<file path="src/rtl/des_pkg.sv">
// Shared widths, FSM encoding, output payload type and the DES IP / PC-1 tables.
// Table entries are 1-based bit positions where position 1 is the MSB of the source.
package des_pkg;

  localparam int unsigned BYTE_W        = 8;
  localparam int unsigned BLK_W         = 64;
  localparam int unsigned KEY_W         = 64;
  localparam int unsigned RKEY_W        = 56;
  localparam int unsigned BYTES_PER_BLK = BLK_W / BYTE_W;
  localparam int unsigned CNT_W         = 4;
  localparam int unsigned BCNT_W        = 16;
  localparam int unsigned TBL_ENT_W     = 8;
  localparam int unsigned ST_W          = 2;

  localparam logic [ST_W-1:0] ST_IDLE = 2'd0;
  localparam logic [ST_W-1:0] ST_FILL = 2'd1;
  localparam logic [ST_W-1:0] ST_FULL = 2'd2;

  // Output register payload handed to the decrypt core
  typedef struct packed {
    logic [BLK_W-1:0]  blk;
    logic [RKEY_W-1:0] key;
  } des_out_t;

  localparam logic [BLK_W*TBL_ENT_W-1:0] IP_TABLE = {
    8'd58, 8'd50, 8'd42, 8'd34, 8'd26, 8'd18, 8'd10, 8'd2,
    8'd60, 8'd52, 8'd44, 8'd36, 8'd28, 8'd20, 8'd12, 8'd4,
    8'd62, 8'd54, 8'd46, 8'd38, 8'd30, 8'd22, 8'd14, 8'd6,
    8'd64, 8'd56, 8'd48, 8'd40, 8'd32, 8'd24, 8'd16, 8'd8,
    8'd57, 8'd49, 8'd41, 8'd33, 8'd25, 8'd17, 8'd9,  8'd1,
    8'd59, 8'd51, 8'd43, 8'd35, 8'd27, 8'd19, 8'd11, 8'd3,
    8'd61, 8'd53, 8'd45, 8'd37, 8'd29, 8'd21, 8'd13, 8'd5,
    8'd63, 8'd55, 8'd47, 8'd39, 8'd31, 8'd23, 8'd15, 8'd7
  };

  // Parity positions (8,16,..,64) never appear, so parity bits drop out
  localparam logic [RKEY_W*TBL_ENT_W-1:0] PC1_TABLE = {
    8'd57, 8'd49, 8'd41, 8'd33, 8'd25, 8'd17, 8'd9,
    8'd1,  8'd58, 8'd50, 8'd42, 8'd34, 8'd26, 8'd18,
    8'd10, 8'd2,  8'd59, 8'd51, 8'd43, 8'd35, 8'd27,
    8'd19, 8'd11, 8'd3,  8'd60, 8'd52, 8'd44, 8'd36,
    8'd63, 8'd55, 8'd47, 8'd39, 8'd31, 8'd23, 8'd15,
    8'd7,  8'd62, 8'd54, 8'd46, 8'd38, 8'd30, 8'd22,
    8'd14, 8'd6,  8'd61, 8'd53, 8'd45, 8'd37, 8'd29,
    8'd21, 8'd13, 8'd5,  8'd28, 8'd20, 8'd12, 8'd4
  };

endpackage

</file>
<file path="src/rtl/des_in_stage_if.sv">
// Byte-in / block-out bus of the DES input stage.
// slave is the stage's view, master is the driver/consumer view.
interface des_in_stage_if;
  import des_pkg::*;

  logic [BYTE_W-1:0] s_data;
  logic              s_valid;
  logic              s_ready;
  logic [KEY_W-1:0]  key_in;
  logic              key_load;
  logic [BLK_W-1:0]  m_block;
  logic [RKEY_W-1:0] m_key;
  logic              m_valid;
  logic              m_ready;
  logic [BCNT_W-1:0] blk_cnt;

  modport slave (
    input  s_data, s_valid, key_in, key_load, m_ready,
    output s_ready, m_block, m_key, m_valid, blk_cnt
  );

  modport master (
    output s_data, s_valid, key_in, key_load, m_ready,
    input  s_ready, m_block, m_key, m_valid, blk_cnt
  );

endinterface

</file>
<file path="src/rtl/des_perm.sv">
// Pure bit-permutation: output bit k (MSB first) takes input position TABLE[k],
// where position 1 is the input MSB.
module des_perm
  import des_pkg::*;
#(
  parameter int unsigned                       IN_W  = 64,
  parameter int unsigned                       OUT_W = 64,
  parameter logic [OUT_W*TBL_ENT_W-1:0]        TABLE = '0
) (
  input  logic [IN_W-1:0]  i_in,
  output logic [OUT_W-1:0] o_out
);

  for (genvar g = 0; g < int'(OUT_W); g++) begin : g_bit
    localparam int unsigned SRC = 32'(TABLE[(OUT_W-1-g)*TBL_ENT_W +: TBL_ENT_W]);
    assign o_out[OUT_W-1-g] = i_in[IN_W-SRC];
  end

  // Tables that drop bits (PC-1 parity) leave some inputs unread
  logic w_unused;
  assign w_unused = ^i_in;

endmodule

</file>
<file path="src/rtl/des_in_stage.sv">
// DES input stage: assembles bytes into 64-bit blocks, applies IP to the block and
// PC-1 to the key snapshot, and hands {block,key} to the core through an output register.
module des_in_stage
  import des_pkg::*;
(
  input  logic          clk,
  input  logic          rst_n,
  des_in_stage_if.slave bus
);

  logic [ST_W-1:0]   r_state,   w_state_nxt;
  logic [CNT_W-1:0]  r_cnt,     w_cnt_nxt;
  logic [BLK_W-1:0]  r_asm,     w_asm_nxt;
  logic [KEY_W-1:0]  r_key,     w_key_nxt;
  des_out_t          r_out,     w_out_nxt;
  logic              r_m_valid, w_m_valid_nxt;
  logic              r_s_ready, w_s_ready_nxt;
  logic [BCNT_W-1:0] r_blk_cnt, w_blk_cnt_nxt;

  logic              w_acc;
  logic              w_take;
  logic              w_load;
  logic [KEY_W-1:0]  w_key_sel;
  logic [BLK_W-1:0]  w_ip;
  logic [RKEY_W-1:0] w_pc1;

  assign w_acc  = bus.s_valid & r_s_ready;
  assign w_take = r_m_valid & bus.m_ready;
  // Full block moves out whenever the output register is empty or draining this cycle
  assign w_load = (r_state == ST_FULL) & (~r_m_valid | bus.m_ready);
  // A key strobe coinciding with the load wins over the stored key
  assign w_key_sel = bus.key_load ? bus.key_in : r_key;

  des_perm #(
    .IN_W  (BLK_W),
    .OUT_W (BLK_W),
    .TABLE (IP_TABLE)
  ) u_ip (
    .i_in  (r_asm),
    .o_out (w_ip)
  );

  des_perm #(
    .IN_W  (KEY_W),
    .OUT_W (RKEY_W),
    .TABLE (PC1_TABLE)
  ) u_pc1 (
    .i_in  (w_key_sel),
    .o_out (w_pc1)
  );

  // Next-state and registered-output logic
  always_comb begin
    w_state_nxt   = r_state;
    w_cnt_nxt     = r_cnt;
    w_asm_nxt     = r_asm;
    w_key_nxt     = r_key;
    w_out_nxt     = r_out;
    w_m_valid_nxt = r_m_valid;
    w_blk_cnt_nxt = r_blk_cnt;
    w_s_ready_nxt = 1'b0;

    if (bus.key_load) begin
      w_key_nxt = bus.key_in;
    end

    case (r_state)
      ST_IDLE, ST_FILL: begin
        if (w_acc) begin
          w_asm_nxt   = {r_asm[BLK_W-BYTE_W-1:0], bus.s_data};
          w_cnt_nxt   = r_cnt + CNT_W'(1);
          w_state_nxt = (r_cnt == CNT_W'(BYTES_PER_BLK - 1)) ? ST_FULL : ST_FILL;
        end
      end
      ST_FULL: begin
        if (w_load) begin
          w_state_nxt = ST_IDLE;
          w_cnt_nxt   = '0;
        end
      end
      default: begin
        w_state_nxt = ST_IDLE;
        w_cnt_nxt   = '0;
      end
    endcase

    if (w_load) begin
      w_out_nxt.blk = w_ip;
      w_out_nxt.key = w_pc1;
      w_m_valid_nxt = 1'b1;
    end else if (w_take) begin
      w_m_valid_nxt = 1'b0;
    end

    if (w_take) begin
      w_blk_cnt_nxt = r_blk_cnt + BCNT_W'(1);
    end

    w_s_ready_nxt = (w_state_nxt != ST_FULL);
  end

  always_ff @(posedge clk) begin
    if (!rst_n) begin
      r_state   <= ST_IDLE;
      r_cnt     <= '0;
      r_asm     <= '0;
      r_key     <= '0;
      r_out     <= '0;
      r_m_valid <= 1'b0;
      r_s_ready <= 1'b0;
      r_blk_cnt <= '0;
    end else begin
      r_state   <= w_state_nxt;
      r_cnt     <= w_cnt_nxt;
      r_asm     <= w_asm_nxt;
      r_key     <= w_key_nxt;
      r_out     <= w_out_nxt;
      r_m_valid <= w_m_valid_nxt;
      r_s_ready <= w_s_ready_nxt;
      r_blk_cnt <= w_blk_cnt_nxt;
    end
  end

  assign bus.s_ready = r_s_ready;
  assign bus.m_block = r_out.blk;
  assign bus.m_key   = r_out.key;
  assign bus.m_valid = r_m_valid;
  assign bus.blk_cnt = r_blk_cnt;

endmodule

</file>
<file path="src/flat_wrapper.sv">
// flat-port wrapper written by rule: the top's interface ports become plain ports
module des_in_stage_flat import des_pkg::*;
  (clk, rst_n, bus_s_data, bus_s_valid, bus_key_in, bus_key_load, bus_m_ready, bus_s_ready, bus_m_block, bus_m_key, bus_m_valid, bus_blk_cnt);
  des_in_stage_if bus_i ();
  input  logic clk;
  input  logic rst_n;
  input wire logic [$bits(bus_i.s_data)-1:0] bus_s_data;
  input wire logic [$bits(bus_i.s_valid)-1:0] bus_s_valid;
  input wire logic [$bits(bus_i.key_in)-1:0] bus_key_in;
  input wire logic [$bits(bus_i.key_load)-1:0] bus_key_load;
  input wire logic [$bits(bus_i.m_ready)-1:0] bus_m_ready;
  output wire logic [$bits(bus_i.s_ready)-1:0] bus_s_ready;
  output wire logic [$bits(bus_i.m_block)-1:0] bus_m_block;
  output wire logic [$bits(bus_i.m_key)-1:0] bus_m_key;
  output wire logic [$bits(bus_i.m_valid)-1:0] bus_m_valid;
  output wire logic [$bits(bus_i.blk_cnt)-1:0] bus_blk_cnt;
  assign bus_i.s_data = bus_s_data;
  assign bus_i.s_valid = bus_s_valid;
  assign bus_i.key_in = bus_key_in;
  assign bus_i.key_load = bus_key_load;
  assign bus_i.m_ready = bus_m_ready;
  assign bus_s_ready = bus_i.s_ready;
  assign bus_m_block = bus_i.m_block;
  assign bus_m_key = bus_i.m_key;
  assign bus_m_valid = bus_i.m_valid;
  assign bus_blk_cnt = bus_i.blk_cnt;
  des_in_stage u_core (.clk(clk), .rst_n(rst_n), .bus(bus_i));
endmodule
</file>
<file path="config.mk">
export PLATFORM = ihp-sg13g2
export DESIGN_NAME = des_in_stage_flat
export DESIGN_NICKNAME = d
export VERILOG_FILES = /design/src/rtl/des_pkg.sv /design/src/rtl/des_in_stage_if.sv /design/src/rtl/des_perm.sv /design/src/rtl/des_in_stage.sv /design/src/flat_wrapper.sv
export SDC_FILE = /design/constraint.sdc
export NUM_CORES = 1
export LEC_CHECK = 0
export BUFFER_PORTS_ARGS = -buffer_cell sg13g2_buf_4
export CORE_UTILIZATION = 50
export CTS_BUF_LIST = sg13g2_buf_16
export CTS_CLUSTER_SIZE = 7
export DETAILED_ROUTE_END_ITERATION = 8
export PLACE_DENSITY_LB_ADDON = 0.25
export SYNTH_ARGS = -nofsm -noshare
export SYNTH_HDL_FRONTEND = slang
export SYNTH_HIERARCHICAL = 1
export SYNTH_SLANG_ARGS = --single-unit
</file>
<file path="constraint.sdc">
create_clock -name clk -period 1.5 [get_ports clk]
set_clock_uncertainty 0.1 [all_clocks]
set_input_delay 0.225 -clock clk [delete_from_list [all_inputs] [get_ports clk]]
set_output_delay 0.225 -clock clk [all_outputs]
set_load 0.02 [all_outputs]
</file>
# Word-level counts from Yosys, hierarchy flattened
# Index checks and enable logic that the tools add are counted.
classes:
  eq_ne: 6
  n_reduce_logical: 5
  muxes: 10
  addsub: 2
  bitwise_logic: 5
op_table:
  columns: ["operator", "n"]
  rows:
  - ["64-bit two-way mux", 1]
  - ["16-bit by 1-bit adder with 16-bit output, second input constant", 1]
  - ["4-bit two-way mux", 2]
  - ["4-bit case mux with 2 select lines", 1]
  - ["2-bit two-way mux", 3]
  - ["4-bit by 1-bit adder with 4-bit output, second input constant", 1]
  - ["4-bit by 3-bit equality test with 1-bit output, second input constant", 1]
  - ["2-bit by 1-bit != test with 1-bit output, second input constant", 2]
  - ["2-bit case mux with 2 select lines", 1]
  - ["2-bit AND reduction", 2]
  - ["1-bit AND", 3]
  - ["2-bit by 1-bit equality test with 1-bit output, second input constant", 1]
  - ["2-bit equality test, second input constant", 1]
  - ["2-bit logical NOT", 1]
  - ["1-bit two-way mux", 2]
  - ["2-bit != test, second input constant", 1]
  - ["2-bit nonzero test", 1]
  - ["2-bit OR reduction", 1]
  - ["1-bit inverter", 1]
  - ["1-bit bitwise OR", 1]
totals:
  ff_bits: 272
  output_inout_bits: 138
  in_bits: 77
  elab_cells: 38

# Depth between registers and ports, before layout
# Gate-level depths: netlist of run 1.
depth:
  ltp_word: 6
  depth_mapped: 8
  ltp_nobuf: 4

# By module
# The synthesis of run 1 kept the hierarchy.
by_module_without_submodules:
  columns: ["mod", "n_inst", "cells_each", "area_per_inst_um2", "seq_area_each_um2"]
  rows:
  - ["des_in_stage", 1, 1153, 21743.7, 13325.0]
  - ["des_perm (u_core.u_ip)", 1, 64, 464.5, 0.0]
  - ["des_perm (u_core.u_pc1)", 1, 56, 406.4, 0.0]

# Worst setup path before layout of run 1
# Ideal clock, no wire load.
synth_path:
  kind: "register -> register"
  startpoint: "register u_core.r_blk_cnt[0], in the netlist u_core/bus.blk_cnt[0]"
  endpoint: "register u_core.r_blk_cnt[10], in the netlist u_core/bus.blk_cnt[10]"
  arrival_ns: 0.934
  required_time_ns: 1.275
  period_less_slack_ns: 1.159
  setup_time_ns: 0.125
  path_buffers: 2
  path_slack_ns: 0.341
  stages_incl_launch_ff: 7
  path_cell_list: "dfrbpq_1 > and4_1 > buf_8 > nand4_1 > buf_4 > or3_1 > a21oi_2"
synth_via:
  elab_chain_cells: 1
synth_lines:
  columns: ["item", "line", "source"]
  rows:
  - ["from (decl)", "des_in_stage.sv:18", "logic [BCNT_W-1:0] r_blk_cnt, w_blk_cnt_nxt;"]
  - ["from (signal assigned)", "des_in_stage.sv:120", "r_blk_cnt <= w_blk_cnt_nxt;"]
  - ["16-bit by 1-bit adder with 16-bit output", "des_in_stage.sv:96", "w_blk_cnt_nxt = r_blk_cnt + BCNT_W'(1);"]
# No other way between the ends.
# A chain may end at the register's enable or synchronous reset.

# Worst setup path after layout of run 1
layout_path:
  startpoint: "register u_core.r_m_valid, in the netlist u_core/bus.m_valid"
  endpoint: "register u_core.r_out (netlist bit u_core/bus.m_key[15])"
layout_via:
  elab_chain_cells: 3
layout_lines:
  columns: ["item", "line", "source"]
  rows:
  - ["from (decl)", "des_in_stage.sv:16", "logic r_m_valid, w_m_valid_nxt;"]
  - ["from (signal assigned)", "des_in_stage.sv:118", "r_m_valid <= w_m_valid_nxt;"]
  - ["1-bit inverter", "des_in_stage.sv:30", "assign w_load = (r_state == ST_FULL) & (~r_m_valid | bus.m_ready);"]
  - ["1-bit bitwise OR", "des_in_stage.sv:30", null]
  - ["1-bit AND", "des_in_stage.sv:30", null]
  - ["to (signal assigned)", "des_in_stage.sv:117", "r_out <= w_out_nxt;"]
  - ["to (decl)", "des_in_stage.sv:15", "des_out_t r_out, w_out_nxt;"]
# No other way between the ends.

==> results of run 1 <==
[per-stage QoR]
step | power [uW] | cells
3_3_place_gp | 10300 | 1659
6_report | 17200 | 1715
3_5_place_dp | 10300 | 1663
5_1_grt | 17600 | 1715
2_1_floorplan | 10100 | 1512
4_1_cts | 17200 | 1713
[final cells by class]
type | instances | area, um2
fillers | 2113 | 14900
flip-flops and latches | 264 | 12900
multi-input cells | 759 | 7060
repair buffers | 373 | 4460
clock buffers | 49 | 2220
tie cells | 264 | 1920
inverters | 5 | 27.2
clock inverters | 1 | 7.26
[layer usage]
| metal | track usage | up-vias |
|---|---|---|
| Metal1 | - | 4927 |
| Metal5 | 0 | - |
| Metal3 | 0.140 | 123 |
| Metal2 | 0.231 | 4043 |
| Metal4 | 0.000292 | 0 |
[power groups by stage]
stage | clock, uW | sequential [uW] | combinational, uW
2_1_floorplan | 0 | 9750 | 361
3_3_place_gp | 0 | 9750 | 510
3_5_place_dp | 0 | 9760 | 512
4_1_cts | 7020 | 9680 | 517
5_1_grt | 7310 | 9690 | 586
6_report | 6940 | 9680 | 526
[what timing repair did]
item	in CTS	in global routing
setup buffers	0	2
resized for setup	4	1
gates cloned	0	0
endpoints found under the setup margin	23	14
[state kept, by name (all words and copies together), names as in the netlist]
| signal | flops |
|---|---|
| u_core/bus.m_valid | 1 |
| u_core/r_key | 56 |
| u_core/bus.m_key | 56 |
| u_core/r_state | 2 |
| u_core/bus.blk_cnt | 16 |
| u_core/bus.m_block | 64 |
| u_core/r_cnt | 4 |
| u_core/bus.s_ready | 1 |
| u_core/r_asm | 64 |
[worst min path at each step]
stage	start	endpoint	slack, ps	cells past startpoint
6_report	bus_s_data[4]	u_core/r_asm[4]	40	3
3_5_place_dp	u_core/r_asm[57]	u_core/bus.m_block[0]	180	2
2_1_floorplan	u_core/r_asm[56]	u_core/r_asm[56]	180	2
3_3_place_gp	u_core/r_asm[57]	u_core/bus.m_block[0]	180	2
4_1_cts	bus_s_data[4]	u_core/r_asm[4]	10	3
5_1_grt	bus_s_data[7]	u_core/r_asm[7]	20	3
[critical path, delay by kind of cell (launching register included)]
kind,cells,cell delay (ps)
and+or+nand+nor,3,260
buffers and inverters,6,620
DFF,1,210
AOI/OAI and AO/OA,1,90
==> impl_metrics.tcl, run 1 <==
set metrics [dict create \
    grt_start_max_net_pins 9 \
    final_util 0.658 \
    postSynthAreaPerCell_um2 17.6 \
    tritoncts_clock_tree "built" \
    timing.setup.critical_path_class "reg2reg" \
    globalRoute.totalOverflow 0 \
    drt-initial-drc-count 529 \
    dp_worst_setup_slack_ps -87.5 \
    worst_setup_path_start_kind "flop" \
    crit_path_cell_trace "nor2b_2 > buf_8 > nor2_2 > buf_8 > buf_8 > buf_1 > buf_2 > buf_2 > nand2_1 > a21oi_1" \
    crit_path_start "u_core/bus.m_valid" \
    peakVddDrop_uv 18300 \
    cts-hold-fix-buffers 0 \
    clkSinkCount 264 \
    min-delay-path-class "in2reg" \
    antenna_violating_nets_post_route 0 \
    taps 0 \
    layout.cells.most_common "tiehi" \
    initial_core_util 0.506 \
    worst-slew-pin-transition_ps 261 \
    detail_route.vias_per_cell 5.30 \
    cell_area_after_layout_mm2 0.0286 \
    numCtsBuffers 47 \
    timing.rr.start "u_core/bus.m_valid" \
    timing.final.max_slew_violations 0 \
    max_clock_freq_mhz 701 \
    grt_setup_unrepaired "false" \
    detailed_place_hpwl_um 32300 \
    setup-violations-final 0 \
    die_area_mm2 0.0599 \
    placement.io_buffers 206 \
    insertion_delay_ps 260 \
    crit_end "u_core/bus.m_key[15]" \
    status "complete, no violations" \
    ys_warn_count 6 \
    metal3WireLength_um 17900 \
    power.share.switching 0.146 \
    power.sequential.fraction 0.565 \
    vias 9093 \
    globalRouteTotalUtil 0.0907 \
    ctsRootBufferMaster "buf_16" \
    pin_count 215 \
    endpoint_kind "flop" \
    post-route-drc-count 0 \
    antenna_cells 0 \
    final.min_clock_period_ps 1430 \
    switchingPower_uw 2500 \
    finalSetupTns_ps 0 \
    highest-signal-layer "Metal4" \
    post-route-worst-setup-slack_ps 74.0 \
    path_clk_slew_ps 20 \
    detailedRoute.firstPassIterationCount 4 \
    cp_common_cell "buf_8" \
    drv_cap 0 \
    hold_viol 0 \
    die_height_um 245 \
    routed_wl_um 41400 \
    synthesis.instances 1249 \
    chipWidth_um 245 \
    area.growth.synth_to_final_pct 30.1 \
    max-clock-path-buffers 3 \
    finalHoldWorstSlack_ps 35.6 \
    power.density_cell_area_mw_per_mm2 599 \
    mostFrequentLayoutCells "tiehi (264), dfrbpq_1 (263), nand2_1 (259)" \
    metal4_wirelength_um 626 \
    worstReg2RegEnd "u_core/bus.m_key[15]" \
    global_route_wire_length_before_repair_um 64200 \
    power.leakage_uw 1.13 \
    critical_path.max_fanout 8 \
    cp_slowest_stage_delay_ps 210 \
    antenna_found_initial 0 \
    layout_worst_path_cycle_share 0.951 \
    synthesis.area_mm2 0.0220 \
    r2r_cells 10 \
    cts.htree.levels 3 \
    regToRegSetupSlack_ps 70 \
    clock_power_share 0.405 \
    fin_nets 1791 \
    data_arrival_time_of_the_critical_path_ps 1450 \
    wl_per_cell_um 24.1 \
    worstPathRequired_ps 1520 \
    placement_rows 55 \
    comb_power_share 0.031 \
    placed_area_mm2 0.0264 \
    timing.max_slew.rel_slack 0.896 \
    first_global_vias 9458 \
    metal2Wirelength_um 22800 \
    core_region_area_mm2 0.0435 \
    internal_power_uw 14700 \
    final_layout_size_suffix_gt1_frac 0.180 \
    cpMaxStageDelayCell "dfrbpq_2" \
    drv_fanout 0 \
    place.gp.congestion 0.516 \
]
Power figures use the tool's default switching activity.
==> run 2: changes to the inputs <==
- ABC_AREA: default -> 1
- SETUP_SLACK_MARGIN: default -> 0.15
==> impl_metrics.tcl, run 2 <==
set metrics [dict create \
    dp_worst_setup_slack_ps -38.8 \
    endpoint_kind "flop" \
    die_area_mm2 0.0580 \
    global_route_wire_length_before_repair_um 62100 \
    max_clock_freq_mhz 692 \
    mostFrequentLayoutCells "tiehi (264), dfrbpq_1 (261), buf_4 (215)" \
    cts-hold-fix-buffers 0 \
    power.leakage_uw 1.05 \
    chipWidth_um 241 \
    globalRouteTotalUtil 0.0902 \
    placement.io_buffers 206 \
    drt-initial-drc-count 370 \
    detailedRoute.firstPassIterationCount 4 \
    worstPathRequired_ps 1540 \
    layout_worst_path_cycle_share 0.963 \
    numCtsBuffers 47 \
    area.growth.synth_to_final_pct 34.2 \
    status "complete, no violations" \
    final_layout_size_suffix_gt1_frac 0.185 \
    antenna_cells 0 \
    max-clock-path-buffers 3 \
    metal2Wirelength_um 22200 \
    drv_cap 0 \
    layout.cells.most_common "tiehi" \
    vias 9168 \
    initial_core_util 0.505 \
    antenna_violating_nets_post_route 0 \
    first_global_vias 9625 \
    clkSinkCount 264 \
    detail_route.vias_per_cell 5.09 \
    metal4_wirelength_um 309 \
    setup-violations-final 0 \
    ys_warn_count 6 \
    cp_slowest_stage_delay_ps 190 \
    die_height_um 241 \
    drv_fanout 0 \
    multi_input_comb_area_mm2 0.00584 \
    antenna_found_initial 0 \
    grt_start_max_net_pins 9 \
    fillers 1991 \
    globalRoute.totalOverflow 0 \
    worst_setup_path_start_kind "flop" \
    pin_count 215 \
    placement_rows 54 \
    final.min_clock_period_ps 1450 \
    path_clk_slew_ps 20 \
    post-route-drc-count 0 \
    peakVddDrop_uv 8240 \
    core_region_area_mm2 0.0419 \
    wl_per_cell_um 22.0 \
    place.gp.congestion 0.530 \
    grt_setup_unrepaired "true" \
    ctsRootBufferMaster "buf_16" \
    crit_path_cell_trace "nand2_2 > nor2_2 > nand4_1 > nor3_2 > nand4_1 > buf_1 > nor3_2 > nand3_1 > nand2b_2 > nor2b_2" \
    routed_wl_um 39600 \
    finalSetupTns_ps 0 \
    timing.final.max_slew_violations 0 \
    hold_viol 0 \
    fin_nets 1869 \
    worst-slew-pin-transition_ps 182 \
    taps 0 \
    post-route-worst-setup-slack_ps 54.9 \
    synthesis.instances 1317 \
    timing.setup.critical_path_class "reg2reg" \
    data_arrival_time_of_the_critical_path_ps 1480 \
    insertion_delay_ps 260 \
    synthesis.area_mm2 0.0212 \
    detailed_place_hpwl_um 31100 \
    critical_path.max_fanout 3 \
    seqCellArea_mm2 0.0129 \
    cts.htree.levels 3 \
    cpMaxStageDelayCell "dfrbpq_2" \
    final_util 0.677 \
    min-delay-path-class "in2reg" \
    tritoncts_clock_tree "built" \
    metal3WireLength_um 17100 \
    power.density_cell_area_mw_per_mm2 614 \
    postSynthAreaPerCell_um2 16.1 \
    timing.max_slew.rel_slack 0.927 \
]
==> run 2: timing repair <==
item                       in CTS  in global routing
setup endpoints to repair       5                125
resized for setup               1                 18
pin swaps                       6                  5
setup buffers                   6                  5
==> run 2: report_power, final <==
| part | internal [uW] | total, uW | switching (uW) |
|---|---|---|---|
| Clock | 4760 | 6960 | 2200 |
| Sequential | 9780 | 9840 | 60.8 |
| Combinational | 246 | 654 | 407 |
| Total | 14800 | 17500 | 2670 |
==> run 2: worst paths after layout <==
| check | startpoint | to | slack, ps | cells after the start |
|---|---|---|---|---|
| max | u_core/bus.m_valid | u_core/bus.blk_cnt[15] | 50 | 10 |
| min | bus_s_data[5] | u_core/r_asm[5] | 80 | 3 |
| max reg2reg | u_core/bus.m_valid | u_core/bus.blk_cnt[15] | 50 | 10 |
| min reg2reg | u_core/bus.m_key[37] | u_core/bus.m_key[37] | 180 | 2 |
==> run 2: critical path, delay by kind of cell, from the launching register on <==
family                 cells  cell delay, ps
buffers and inverters      1             110
flip-flops                 1             190
AND/OR/NAND/NOR            9             930
==> run 2: final cells by class <==
cell class              instances  area share
clock inverters                 8     0.00160
repair buffers                368       0.158
flip-flops and latches        264       0.455
multi-input cells             672       0.205
tie cells                     264      0.0674
inverters                     175      0.0337
clock buffers                  49      0.0782
==> run 2: layer usage <==
metal   vias to the layer above  part of all wire  global-route usage
Metal5                        -                 0                   0
Metal3                       75              0.43               0.140
Metal4                        0            0.0078                   0
Metal2                     4055              0.56               0.230
Metal1                     5038                 -                   -
==> run 2: stage by stage <==
step | instance area (um2) | cells | total power [uW] | hold slack, ps
2_1_floorplan | 23100 | 1580 | 10400 | 169
3_3_place_gp | 26000 | 1732 | 10500 | 179
3_5_place_dp | 26000 | 1732 | 10500 | 182
4_1_cts | 28300 | 1795 | 17500 | 49.8
5_1_grt | 28400 | 1800 | 17900 | 65.2
6_report | 28400 | 1800 | 17500 | 76.2
